### config.mk
export PLATFORM = ihp-sg13g2
export DESIGN_NAME = mem_access_unit_flat
export DESIGN_NICKNAME = d
export VERILOG_FILES = /design/src/rtl/mem_access_unit_if.sv /design/src/rtl/mem_access_unit.sv /design/src/flat_wrapper.sv
export SDC_FILE = /design/constraint.sdc
export NUM_CORES = 1
export LEC_CHECK = 0
export ABC_AREA = 1
export BUFFER_PORTS_ARGS = -buffer_cell sg13g2_buf_2
export CORE_MARGIN = 20
export CORE_UTILIZATION = 40
export CTS_CLUSTER_SIZE = 6
export DETAILED_ROUTE_END_ITERATION = 10
export MAX_ROUTING_LAYER = Metal4
export PLACE_DENSITY = 0.71
export SLEW_MARGIN = 15
export SYNTH_ARGS = -nofsm -noshare
export SYNTH_HDL_FRONTEND = slang
export SYNTH_SLANG_ARGS = --single-unit
### constraint.sdc
create_clock -name clk -period 1.3 [get_ports clk]
set_input_delay 0.26 -clock clk [delete_from_list [all_inputs] [get_ports clk]]
set_output_delay 0.26 -clock clk [all_outputs]
set_load 0.005 [all_outputs]
### src/rtl/mem_access_unit_if.sv
// CPU-side request/response bundle for the MEM-stage data RAM controller.
// The CPU holds the master modport and the unit holds the slave modport.
interface mem_access_unit_if #(
  parameter int unsigned DATA_W = 32
);
  logic              req;
  logic [2:0]        op;
  logic [31:0]       addr;
  logic [DATA_W-1:0] wdata;
  logic              busy;
  logic              done;
  logic              err;
  logic [DATA_W-1:0] rdata;

  modport master (
    output req, op, addr, wdata,
    input  busy, done, err, rdata
  );

  modport slave (
    input  req, op, addr, wdata,
    output busy, done, err, rdata
  );
endinterface

### src/rtl/mem_access_unit.sv
// MIPS load/store engine for a word-only data RAM. Sub-word stores are done
// as read-modify-write. All RAM-side and CPU-side outputs are registered.
module mem_access_unit #(
  parameter int unsigned ADDR_W = 11,
  parameter int unsigned DATA_W = 32
) (
  input  logic              clk,
  input  logic              rst,
  mem_access_unit_if.slave  cpu,
  output logic              ram_ce,
  output logic              ram_we,
  output logic [ADDR_W-1:0] ram_addr,
  output logic [DATA_W-1:0] ram_wtData,
  input  logic [DATA_W-1:0] ram_rdData
);

  localparam logic [2:0] OpLb  = 3'b000;
  localparam logic [2:0] OpLh  = 3'b001;
  localparam logic [2:0] OpLw  = 3'b010;
  localparam logic [2:0] OpSw  = 3'b011;
  localparam logic [2:0] OpLbu = 3'b100;
  localparam logic [2:0] OpLhu = 3'b101;
  localparam logic [2:0] OpSb  = 3'b110;
  localparam logic [2:0] OpSh  = 3'b111;

  typedef enum logic [1:0] {StIdle, StRd, StWr, StDone} state_e;

  state_e              state_q;
  logic [2:0]          op_q;
  logic [1:0]          off_q;
  logic [15:0]         wdata_q;
  logic                busy_q, done_q, err_q;
  logic [DATA_W-1:0]   rdata_q;
  logic                ram_ce_q, ram_we_q;
  logic [ADDR_W-1:0]   ram_addr_q;
  logic [DATA_W-1:0]   ram_wt_q;
  logic                acc_err;

  // Big-endian lanes: byte offset 0 is bits [31:24].
  function automatic logic [31:0] load_ext(logic [2:0] op, logic [1:0] off, logic [31:0] w);
    logic [7:0]  b;
    logic [15:0] h;
    unique case (off)
      2'd0:    b = w[31:24];
      2'd1:    b = w[23:16];
      2'd2:    b = w[15:8];
      default: b = w[7:0];
    endcase
    h = off[1] ? w[15:0] : w[31:16];
    case (op)
      OpLb:    return {{24{b[7]}}, b};
      OpLbu:   return {24'h0, b};
      OpLh:    return {{16{h[15]}}, h};
      OpLhu:   return {16'h0, h};
      default: return w;
    endcase
  endfunction

  function automatic logic [31:0] merge(logic [2:0] op, logic [1:0] off, logic [15:0] wd,
                                        logic [31:0] w);
    logic [31:0] m;
    m = w;
    if (op == OpSh) begin
      if (off[1]) m[15:0] = wd;
      else        m[31:16] = wd;
    end else begin
      unique case (off)
        2'd0:    m[31:24] = wd[7:0];
        2'd1:    m[23:16] = wd[7:0];
        2'd2:    m[15:8]  = wd[7:0];
        default: m[7:0]   = wd[7:0];
      endcase
    end
    return m;
  endfunction

  always_comb begin
    acc_err = 1'b0;
    if ((cpu.op == OpLh || cpu.op == OpLhu || cpu.op == OpSh) && cpu.addr[0]) acc_err = 1'b1;
    if ((cpu.op == OpLw || cpu.op == OpSw) && (cpu.addr[1:0] != 2'b00))       acc_err = 1'b1;
    if (cpu.addr[31:ADDR_W] != '0)                                            acc_err = 1'b1;
  end

  always_ff @(posedge clk) begin
    if (rst) begin
      state_q    <= StIdle;
      op_q       <= 3'b000;
      off_q      <= 2'b00;
      wdata_q    <= '0;
      busy_q     <= 1'b0;
      done_q     <= 1'b0;
      err_q      <= 1'b0;
      rdata_q    <= '0;
      ram_ce_q   <= 1'b0;
      ram_we_q   <= 1'b0;
      ram_addr_q <= '0;
      ram_wt_q   <= '0;
    end else begin
      unique case (state_q)
        StIdle: begin
          done_q   <= 1'b0;
          err_q    <= 1'b0;
          ram_ce_q <= 1'b0;
          ram_we_q <= 1'b0;
          if (cpu.req) begin
            busy_q <= 1'b1;
            if (acc_err) begin
              state_q <= StDone;
              done_q  <= 1'b1;
              err_q   <= 1'b1;
            end else begin
              op_q       <= cpu.op;
              off_q      <= cpu.addr[1:0];
              wdata_q    <= cpu.wdata[15:0];
              ram_addr_q <= {cpu.addr[ADDR_W-1:2], 2'b00};
              ram_ce_q   <= 1'b1;
              if (cpu.op == OpSw) begin
                state_q  <= StWr;
                ram_we_q <= 1'b1;
                ram_wt_q <= cpu.wdata;
              end else begin
                state_q <= StRd;
              end
            end
          end
        end
        StRd: begin
          if (op_q == OpSb || op_q == OpSh) begin
            state_q  <= StWr;
            ram_we_q <= 1'b1;
            ram_wt_q <= merge(op_q, off_q, wdata_q, ram_rdData);
          end else begin
            state_q  <= StDone;
            ram_ce_q <= 1'b0;
            rdata_q  <= load_ext(op_q, off_q, ram_rdData);
            done_q   <= 1'b1;
          end
        end
        StWr: begin
          state_q  <= StDone;
          ram_ce_q <= 1'b0;
          ram_we_q <= 1'b0;
          done_q   <= 1'b1;
        end
        StDone: begin
          state_q <= StIdle;
          busy_q  <= 1'b0;
          done_q  <= 1'b0;
          err_q   <= 1'b0;
        end
        default: state_q <= StIdle;
      endcase
    end
  end

  assign cpu.busy   = busy_q;
  assign cpu.done   = done_q;
  assign cpu.err    = err_q;
  assign cpu.rdata  = rdata_q;
  assign ram_ce     = ram_ce_q;
  assign ram_we     = ram_we_q;
  assign ram_addr   = ram_addr_q;
  assign ram_wtData = ram_wt_q;

endmodule

### src/flat_wrapper.sv
// flat-port wrapper written by rule: the top's interface ports become plain ports
module mem_access_unit_flat 
#(
  parameter int unsigned ADDR_W = 11,
  parameter int unsigned DATA_W = 32
)
  (clk, rst, ram_ce, ram_we, ram_addr, ram_wtData, ram_rdData, cpu_req, cpu_op, cpu_addr, cpu_wdata, cpu_busy, cpu_done, cpu_err, cpu_rdata);
  mem_access_unit_if #(.DATA_W(DATA_W)) cpu_i ();
  input  logic clk;
  input  logic rst;
  output logic ram_ce;
  output logic ram_we;
  output logic [ADDR_W-1:0] ram_addr;
  output logic [DATA_W-1:0] ram_wtData;
  input  logic [DATA_W-1:0] ram_rdData;
  input wire logic [$bits(cpu_i.req)-1:0] cpu_req;
  input wire logic [$bits(cpu_i.op)-1:0] cpu_op;
  input wire logic [$bits(cpu_i.addr)-1:0] cpu_addr;
  input wire logic [$bits(cpu_i.wdata)-1:0] cpu_wdata;
  output wire logic [$bits(cpu_i.busy)-1:0] cpu_busy;
  output wire logic [$bits(cpu_i.done)-1:0] cpu_done;
  output wire logic [$bits(cpu_i.err)-1:0] cpu_err;
  output wire logic [$bits(cpu_i.rdata)-1:0] cpu_rdata;
  assign cpu_i.req = cpu_req;
  assign cpu_i.op = cpu_op;
  assign cpu_i.addr = cpu_addr;
  assign cpu_i.wdata = cpu_wdata;
  assign cpu_busy = cpu_i.busy;
  assign cpu_done = cpu_i.done;
  assign cpu_err = cpu_i.err;
  assign cpu_rdata = cpu_i.rdata;
  mem_access_unit #(.ADDR_W(ADDR_W), .DATA_W(DATA_W)) u_core (.clk(clk), .rst(rst), .cpu(cpu_i), .ram_ce(ram_ce), .ram_we(ram_we), .ram_addr(ram_addr), .ram_wtData(ram_wtData), .ram_rdData(ram_rdData));
endmodule
### After elaboration in Yosys (flattened, before gate mapping)

Cells that the tools add are included.

| operators by class | value |
|---|---|
| bitwise operators | 2 |
| equality and inequality tests | 20 |
| mux-type cells | 39 |
| reduce and logical (&&, ||, !) cells | 21 |

Operator list:

| cell | number |
|---|---|
| $mux 32 | 5 |
| $pmux 32 s4 | 1 |
| $pmux 32 s2 | 1 |
| $mux 16 | 3 |
| $mux 8 | 4 |
| $pmux 8 s3 | 1 |
| $reduce_bool 21->1 | 1 |
| $eq 3x3->1 const B | 6 |
| $mux 1 | 15 |
| $pmux 2 s4 | 1 |
| $reduce_and 2->1 | 4 |
| $eq 2x2->1 const B | 3 |
| $eq 3x1->1 const B | 2 |
| $eq 3x2->1 const B | 2 |
| $mux 2 | 3 |
| $ne 2x2->1 const B | 3 |
| $pmux 1 s3 | 2 |
| $reduce_bool 2->1 | 3 |
| $reduce_and 5->1 | 1 |
| $eq 2x1->1 const B | 2 |
| $logic_not 2->1 | 2 |
| $logic_or 1x1->1 | 4 |
| $ne 2x1->1 const B | 2 |
| $pmux 1 s2 | 2 |
| 7 further kinds | 9 |

| word-level totals | value |
|---|---|
| bits of input ports | 102 |
| output and inout port bits | 80 |
| register bits after elaboration | 101 |
| logic and storage cells | 94 |

### Logic depth before layout (Yosys ltp)

Gate-level depths: netlist of the first run.

| depth | value |
|---|---|
| depth in word-level cells | 10 |
| mapped depth | 14 |
| mapped depth without buffers | 11 |

### Worst setup path before layout of the first run

No wires, ideal clock.

| timing | value |
|---|---|
| path type | input to register |
| from | input port cpu_addr[22] |
| to | register u_core.ram_wt_q[14] (netlist: u_core.ram_wtData[14]) |
| path buffers | 2 |
| required time | 1179 ps |
| data arrival time | 1035 ps |
| library setup time | 121 ps |
| path slack | 144 ps |
| stages on the path | 13 |
| path through | nor2_1 -> nand2_1 -> nor2_1 -> nand2_1 -> nor2b_2 -> nand2_2 -> nand2_1 -> nand3_1 -> buf_4 -> buf_8 -> nand2_1 -> nand2_1 -> nor2b_1 |

| between the ends | value |
|---|---|
| cells in the longest elaborated chain, start to end | 4 |

Ends and longest elaborated chain:

| what | line | RTL |
|---|---|---|
| from (decl) | flat_wrapper.sv:18 | `input wire logic [$bits(cpu_i.addr)-1:0] cpu_addr;` |
| $reduce_bool 21->1 | mem_access_unit.sv:81 | `if (cpu.addr[31:ADDR_W] != '0) acc_err = 1'b1;` |
| $mux 1 | mem_access_unit.sv:81 |  |
| $ne 2x2->1 (no source line) | - |  |
| $reduce_and 5->1 (no source line) | - |  |
| to (signal assigned) | mem_access_unit.sv:120 | `ram_wt_q <= cpu.wdata;` |
| to (signal assigned) | mem_access_unit.sv:131 | `ram_wt_q <= merge(op_q, off_q, wdata_q, ram_rdData);` |
| to (decl) | mem_access_unit.sv:36 | `logic [DATA_W-1:0] ram_wt_q;` |

No other way between the ends.
A chain may end at the register's enable or synchronous reset.

### Worst setup path in the final report of the first run

| timing | value |
|---|---|
| from | input port cpu_addr[30] |
| to | register u_core.ram_wt_q[27] (netlist: u_core.ram_wtData[27]) |

Same word-level chain as after synthesis.

==> results of run 1 <==
## state kept, by name (all words and copies together), names as in the netlist
| register | cells |
|---|---|
| u_core.ram_we | 1 |
| u_core.ram_wtData | 32 |
| u_core.cpu.err | 1 |
| u_core.off_q | 2 |
| u_core.wdata_q | 16 |
| u_core.op_q | 3 |
| u_core.ram_ce | 1 |
| u_core.cpu.rdata | 32 |
| u_core.cpu.busy | 1 |
| u_core.state_q | 2 |
| u_core.cpu.done | 1 |
| u_core.ram_addr | 9 |
## kinds of logic after synthesis
kind of cell / after synthesis / synth area share
simple gates: 393 / 0.284
compound gates: 215 / 0.180
buf+inv: 153 / 0.0983
flops: 101 / 0.436
other cells: 2 / 0.00128
## cell usage after synthesis
master / n
nand2_1: 158
a21oi_1: 116
dfrbpq_1: 101
inv_1: 87
o21ai_1: 81
nand3_1: 79
nor2_1: 45
nor2b_1: 45
buf_1: 40
nand2b_1: 30
nor3_1: 19
a221oi_1: 14
buf_2: 9
nand2_2: 8
buf_8: 7
nor2_2: 7
a21oi_2: 4
inv_2: 4
buf_4: 3
inv_4: 3
nand4_1: 1
nor2b_2: 1
tiehi: 1
tielo: 1
## layout make-up
cell class                      count  area (um^2)  share of cell area
Clock buffer                       17          749              0.0493
Clock inverter                     11         59.9             0.00394
Inverter                           94          537              0.0353
Multi-Input combinational cell    608         5320               0.350
Sequential cell                   101         4960               0.326
Tie cell                          103          748              0.0492
Timing Repair Buffer              303         2830               0.186
## metrics by stage
step	setup WS, ns	TNS (ns)	instances	hold slack, ns
after global placement	-0.113	-3.39	1203	0.275
after CTS	0.00763	0	1231	0.0936
after floorplan	0.144	0	965	0.273
after detailed placement	-0.171	-6.01	1203	0.281
final	0.0854	0	1237	0.110
after global routing	-0.0235	-0.0235	1237	0.0840
## path summary, 6_finish.rpt
kind,from,endpoint,slack (ns),cells past startpoint
max,cpu_addr[30],u_core.ram_wtData[27],0.09,12
min,rst,u_core.ram_we,0.11,2
max reg2reg,u_core.off_q[0],u_core.cpu.rdata[0],0.09,7
min reg2reg,u_core.ram_addr[7],u_core.ram_addr[7],0.29,2
## power by group
group	switching [W]	internal, W	total [W]
Combinational	0.000728	0.000595	0.00132
Clock	0.000969	0.00187	0.00284
Sequential	0.0000888	0.00456	0.00465
Total	0.00179	0.00702	0.00881
## worst max-delay path, delay by kind of cell
kind	cells	cell delay, ns
buf+inv	3	0.27
simple gates	8	0.79
compound gates	1	0.07
## timing repair
item / 4_1_cts / 5_1_grt
resized for setup: 1 / 24
pin swaps: 0 / 11
hold endpoints to repair: 0 / 0
setup endpoints to repair: 2 / 62
setup buffers: 0 / 6
## layer usage
metal | part of all wire | routed length, um
Metal2 | 0.53 | 16200
Metal5 | 0 | 0
Metal3 | 0.45 | 13700
Metal4 | 0.027 | 844
==> results.json, run 1 <==
{
  "status": "finished, violations left",
  "violations": "fanout limit",
  "antenna_found_initial": 0,
  "portBuffers": 179,
  "slowest_stage": "nor2_1",
  "critical_path.endpoint_type": "register",
  "n_antenna_cell": 0,
  "h-tree-depth": 4,
  "vias_per_cell": 5.45,
  "drv_cap": 0,
  "cts_tree": "built",
  "use_metal4": 0,
  "synth_seq_area_share": 0.436,
  "wl_per_cell_um": 24.9,
  "setup_viol": 0,
  "grt_pass1_wl_mm": 46.8,
  "hold_class": "input pin to register",
  "arrival_ns": 1.40,
  "crit_type": "input pin to register",
  "grt_busiest_layer": "Metal2",
  "crit_path_start_kind": "input pin",
  "clock-sinks": 101,
  "syn_area_per_cell_um2": 13.1,
  "die_h_um": 208,
  "coreArea_um2": 27300,
  "fill_cells": 1621,
  "final_common_cell": "buf_2",
  "dieArea_um2": 43500,
  "critical_path_required_ns": 1.48,
  "n_tap_cell": 0,
  "use_metal2": 0.237,
  "netlist_instances": 864,
  "cts_hold_buf": 0,
  "synth_top_area_frac": 0.436,
  "initial_utilization": 0.416,
  "cts.clk_slew.worst_paths_ns": 0.03,
  "fin_util": 0.557,
  "clock_latency_ns": 0.31,
  "place.gp.congestion": 0.740,
  "drcViolationCount": 0,
  "fp-row-count": 43,
  "clock.fmax_mhz": 823,
  "hold_viol": 0,
  "root_buffer": "buf_8",
  "metal3_usage": 0.156,
  "slew_headroom": 0.902,
  "synth_cell_types": 24,
  "fin_nets": 1330,
  "pin_count": 182,
  "powerDensity_nw_per_um2": 579,
  "firstDrtPassIters": 4,
  "period_share": 0.934,
  "cts_buffer_depth": 2,
  "grt_max_degree": 17,
  "peakVddDrop_v": 0.0256,
  "grt-ovfl-total": 0,
  "syn_area_um2": 11400,
  "area_growth_pct": 33.9,
  "period_needed_ns": 1.21,
  "layout_common_cells": "buf_2 (201), nand2_1 (153), a21oi_1 (114)",
  "cp_cell_sequence": "buf_2 -> nor3_1 -> o21ai_1 -> nor2_1 -> nand2_2 -> nand2_1 -> nand3_1 -> buf_8 -> buf_8 -> nand2_1 -> nand2_2 -> nor2b_1",
  "die_w_um": 208,
  "routed_wl_mm": 30.8,
  "ys.warnings.count": 1,
  "place_area_um2": 14300,
  "vias": 6739,
  "drive_gt1_frac": 0.227,
  "grt_usage": 0.133,
  "first_iter_violations": 338,
  "ys_seq_elements": 101,
  "slowest_delay_ns": 0.17,
  "drt.antenna.violating_nets": 0,
  "synthTopCellsByArea": "dfrbpq_1 (44%), nand2_1 (10%), a21oi_1 (9.3%)",
  "dp.final_hpwl_mm": 25.8,
  "path_max_fanout": 8,
  "report.final.slew_viol_count": 0,
  "cts_buffers": 17,
  "grt_pass1_vias": 6943,
  "p_leak_nw": 832,
  "worst_slew_pin_slew_ns": 0.246,
  "design_area_um2": 15200,
  "drv_fanout": 1,
  "finalClockSkew_ns": 0.00842,
  "finalPower_w": 0.00881,
  "synth_top_area_cell": "dfrbpq_1"
}
No activity file was read; power rests on OpenSTA's default activity.
==> inputs of run 2 (changes only) <==
CELL_PAD_IN_SITES_DETAIL_PLACEMENT = 0   (was default)
CELL_PAD_IN_SITES_GLOBAL_PLACEMENT = 1   (was default)
PLACE_DENSITY = 0.89   (was 0.71)
==> results.json, run 2 (synthesis results as in run 1) <==
{
  "wl_per_cell_um": 25.2,
  "critical_path.endpoint_type": "register",
  "firstDrtPassIters": 4,
  "violations": "fanout limit",
  "setup_viol": 0,
  "slowest_stage": "dfrbpq_2",
  "cts_tree": "built",
  "hold_class": "input pin to register",
  "drv_cap": 0,
  "peakVddDrop_v": 0.0387,
  "grt_max_degree": 17,
  "crit_path_start_kind": "register",
  "ff2ff_path_depth": 9,
  "r2r-end": "u_core.cpu.rdata[21]",
  "grt_setup_unrepaired": "yes",
  "vias_per_cell": 5.38,
  "use_metal2": 0.234,
  "period_needed_ns": 1.24,
  "drive_gt1_frac": 0.226,
  "crit_type": "register to register",
  "dieArea_um2": 43500,
  "report.final.slew_viol_count": 0,
  "grt_busiest_layer": "Metal2",
  "root_buffer": "buf_8",
  "pin_count": 182,
  "n_tap_cell": 0,
  "fill_cells": 1668,
  "drv_fanout": 1,
  "coreArea_um2": 27300,
  "portBuffers": 179,
  "fin_nets": 1330,
  "cts_buffers": 17,
  "powerDensity_nw_per_um2": 579,
  "hold_depth": 2,
  "period_share": 0.956,
  "r2r_start": "u_core.off_q[1]",
  "clock.fmax_mhz": 805,
  "slew_headroom": 0.902,
  "drcViolationCount": 0,
  "place.gp.congestion": 0.741,
  "die_h_um": 208,
  "status": "finished, violations left",
  "slowest_delay_ns": 0.24,
  "p_leak_nw": 826,
  "antenna_found_initial": 0,
  "finalClockSkew_ns": 0.00358,
  "area_growth_pct": 34.0,
  "arrival_ns": 1.41,
  "n_antenna_cell": 0,
  "crit_top_cell": "a21oi_2",
  "clock_latency_ns": 0.30,
  "clock-sinks": 101,
  "routed_wl_mm": 31.2,
  "h-tree-depth": 4,
  "grt_pass1_vias": 6791,
  "cts.clk_slew.worst_paths_ns": 0.03,
  "hold_viol": 0,
  "worst_slew_pin_slew_ns": 0.245,
  "cp_cell_sequence": "buf_4 -> nand2_1 -> nor2b_1 -> a21oi_2 -> nand2_2 -> nor2_1 -> a21oi_2 -> buf_2 -> a21oi_1",
  "metal3_usage": 0.155,
  "dp.final_hpwl_mm": 26.4,
  "critical_path_required_ns": 1.47,
  "vias": 6650,
  "dpl_worst_slack_ns": -0.0881,
  "final_common_cell": "buf_2",
  "holdPathEnd": "u_core.ram_we",
  "fp-row-count": 43,
  "layout_common_cells": "buf_2 (201), nand2_1 (156), a21oi_1 (116)",
  "drt.antenna.violating_nets": 0,
  "cts_buffer_depth": 2,
  "die_w_um": 208,
  "grt_pass1_wl_mm": 46.0,
  "grt-ovfl-total": 0,
  "setup_slack_ns": 0.0578,
  "hold_ws_ns": 0.106,
  "use_metal4": 0.00113,
  "path_max_fanout": 8,
  "cts_hold_buf": 0,
  "initial_utilization": 0.416,
  "hold_start": "rst",
  "rrSetupSlack_ns": 0.06,
  "grt_usage": 0.132,
  "finalPower_w": 0.00881,
  "first_iter_violations": 381
}
-- run 2: final cells by class --
| cell class | instances | area (um^2) | area share |
|---|---|---|---|
| tie | 103 | 748 | 0.0491 |
| multi-input combinational | 608 | 5310 | 0.349 |
| timing repair buffer | 303 | 2860 | 0.188 |
| sequential | 101 | 4950 | 0.325 |
| inverter | 94 | 537 | 0.0353 |
| clock inverter | 11 | 59.9 | 0.00393 |
| clock buffer | 17 | 749 | 0.0492 |
-- run 2: timing repair --
| action | in CTS | in global routing |
|---|---|---|
| setup buffers | 0 | 7 |
| setup endpoints to repair | 0 | 41 |
| resized for setup | 0 | 16 |
-- run 2: through the flow --
step / TNS, ns / utilization / instances / instance area [um^2]
6_report: 0 / 0.557 / 1237 / 15200
3_5_place_dp: -2.82 / 0.524 / 1202 / 14300
4_1_cts: 0 / 0.553 / 1230 / 15100
3_3_place_gp: -2.21 / 0.524 / 1202 / 14300
2_1_floorplan: 0 / - / 965 / 12100
5_1_grt: -0.0573 / 0.557 / 1237 / 15200
-- run 2: how the worst max path moves through the flow --
| stage | startpoint | to | slack, ns | cells past startpoint |
|---|---|---|---|---|
| after global placement | cpu_addr[30] | u_core.ram_addr[8] | -0.08 | 9 |
| after CTS | u_core.off_q[1] | u_core.cpu.rdata[21] | 0.002 | 9 |
| after floorplan | cpu_addr[22] | u_core.ram_wtData[14] | 0.14 | 13 |
| final | u_core.off_q[1] | u_core.cpu.rdata[21] | 0.06 | 9 |
| after global routing | u_core.op_q[2] | u_core.ram_wtData[0] | -0.01 | 10 |
| after detailed placement | cpu_addr[30] | u_core.ram_addr[2] | -0.09 | 9 |
-- run 2: per-layer routing --
metal	routed length [um]	vias to the layer above
Metal5	0	-
Metal2	16400	2958
Metal1	-	3535
Metal4	821	0
Metal3	13900	157
-- run 2: critical path: cells and delay by family (launching register included) --
| family | cells | cell delay (ns) |
|---|---|---|
| simple gates | 4 | 0.32 |
| buf+inv | 2 | 0.30 |
| compound gates | 3 | 0.26 |
| flops | 1 | 0.24 |
-- run 2: power breakdown --
part           switching [W]  internal, W
registers          0.0000902      0.00456
clock network       0.000968      0.00187
logic               0.000719     0.000612
==> inputs of run 3 (changes only) <==
clock period = 1.6 ns   (was 1.3 ns; I/O delays follow)
==> results.json, run 3 (synthesis results as in run 1) <==
{
  "final_common_cell": "buf_2",
  "hold_ws_ns": 0.166,
  "area_growth_pct": 28.8,
  "place.gp.congestion": 0.739,
  "ff2ff_path_depth": 13,
  "first_iter_violations": 300,
  "coreArea_um2": 27300,
  "grt_pass1_wl_mm": 46.1,
  "grt_setup_unrepaired": "no",
  "initial_utilization": 0.416,
  "die_h_um": 208,
  "layout_common_cells": "buf_2 (188), nand2_1 (158), a21oi_1 (116)",
  "grt_usage": 0.132,
  "r2r-end": "u_core.ram_wtData[28]",
  "cts_resized": 0,
  "peakVddDrop_v": 0.00505,
  "cts_buffers": 17,
  "period_share": 0.899,
  "drt.antenna.violating_nets": 0,
  "root_buffer": "buf_8",
  "clock-sinks": 101,
  "crit_type": "register to register",
  "arrival_ns": 1.63,
  "pin_count": 182,
  "clock_latency_ns": 0.30,
  "pwr-share-comb": 0.143,
  "p_sw_w": 0.00142,
  "n_antenna_cell": 0,
  "hold_depth": 2,
  "h-tree-depth": 4,
  "grt-ovfl-total": 0,
  "drcViolationCount": 0,
  "critical_path.endpoint_type": "register",
  "drive_gt1_frac": 0.197,
  "vias_per_cell": 5.40,
  "setup_viol": 0,
  "hold_start": "rst",
  "clockPowerShare": 0.324,
  "violations": "fanout limit",
  "instances_no_fill": 1198,
  "critical_path_required_ns": 1.79,
  "drv_cap": 0,
  "portBuffers": 179,
  "routed_wl_mm": 30.9,
  "n_tap_cell": 0,
  "vias": 6474,
  "firstDrtPassIters": 5,
  "crit_path_start_kind": "register",
  "drv_fanout": 1,
  "hold_class": "input pin to register",
  "post-cts-setup-buffers": 0,
  "antenna_found_initial": 0,
  "cts_buffer_depth": 2,
  "fp-row-count": 43,
  "holdPathEnd": "u_core.ram_we",
  "p_int_w": 0.00566,
  "path_max_fanout": 8,
  "hold_viol": 0,
  "wl_per_cell_um": 25.8,
  "die_w_um": 208,
  "rrSetupSlack_ns": 0.16,
  "powerDensity_nw_per_um2": 484,
  "dp_cells": 1170,
  "period_needed_ns": 1.44,
  "tns_ns": 0,
  "seqPwrFrac": 0.533,
  "clock.fmax_mhz": 695,
  "cts.clk_slew.worst_paths_ns": 0.03,
  "status": "finished, violations left",
  "grt_pass1_vias": 6659,
  "dp.final_hpwl_mm": 26.1,
  "grt_max_degree": 17,
  "finalClockSkew_ns": 0.00342,
  "r2r_start": "u_core.state_q[0]",
  "worst_slew_pin_slew_ns": 0.371,
  "fin_nets": 1291,
  "p_leak_nw": 847,
  "report.final.slew_viol_count": 0,
  "cts_hold_buf": 0,
  "dieArea_um2": 43500,
  "cts_tree": "built",
  "slew_headroom": 0.852,
  "switching_share": 0.201
}
[run 3: cell types whose count changed in the layout (fill, tap and decap cells not counted), sizes merged]
cell,change
buf,-39
[run 3: through the flow]
step / total power [W] / setup WS [ns] / util / cell area, um^2
after floorplan: 0.00435 / 0.384 / - / 12100
after global placement: 0.00481 / 0.107 / 0.506 / 13800
after detailed placement: 0.00482 / 0.0759 / 0.506 / 13800
after CTS: 0.00713 / 0.150 / 0.536 / 14600
after global routing: 0.00736 / 0.00305 / 0.536 / 14600
final: 0.00708 / 0.161 / 0.536 / 14600
[run 3: power groups by stage]
stage	Sequential [W]	Combinational (W)	Clock, W
2_1_floorplan	0.00380	0.000549	0
3_3_place_gp	0.00380	0.00101	0
3_5_place_dp	0.00381	0.00101	0
4_1_cts	0.00377	0.00102	0.00234
5_1_grt	0.00379	0.00114	0.00243
6_report	0.00377	0.00101	0.00229
[run 3: cell type report]
class / instances / area [um^2]
Fill cell: 1695 / 12700
Multi-Input combinational cell: 608 / 5280
Sequential cell: 101 / 4950
Timing Repair Buffer: 264 / 2310
Clock buffer: 17 / 749
Tie cell: 103 / 748
Inverter: 94 / 535
Clock inverter: 11 / 59.9
[run 3: critical path, stage by stage, from the launching register on]
cell      delay (ns)
dfrbpq_1        0.21
inv_2           0.05
nor2_2          0.15
inv_2           0.12
nor2_2          0.14
inv_4           0.06
nand2_1         0.07
inv_1           0.04
nand3_1         0.04
buf_4           0.12
buf_1           0.16
nand2_1         0.08
nand2_1         0.04
nor2b_1         0.03
[run 3: layer usage]
metal / vias to the layer above / wire length (um) / share of wire / global-route usage
Metal4: 0 / 826 / 0.027 / 0.000722
Metal5: - / 0 / 0 / -
Metal2: 2868 / 16300 / 0.53 / 0.236
Metal3: 144 / 13700 / 0.44 / 0.152
Metal1: 3462 / - / - / -
[run 3: how the worst max path moves through the flow]
stage                 startpoint                    end  slack (ns)  cells after the start
5_1_grt        u_core.state_q[0]  u_core.ram_wtData[22]       0.003                     10
3_3_place_gp        cpu_addr[30]  u_core.ram_wtData[16]        0.11                     10
3_5_place_dp        cpu_addr[30]  u_core.ram_wtData[13]        0.08                     12
6_report       u_core.state_q[0]  u_core.ram_wtData[28]        0.16                     13
4_1_cts        u_core.state_q[0]  u_core.ram_wtData[27]        0.15                     13
2_1_floorplan       cpu_addr[22]  u_core.ram_wtData[14]        0.38                     13
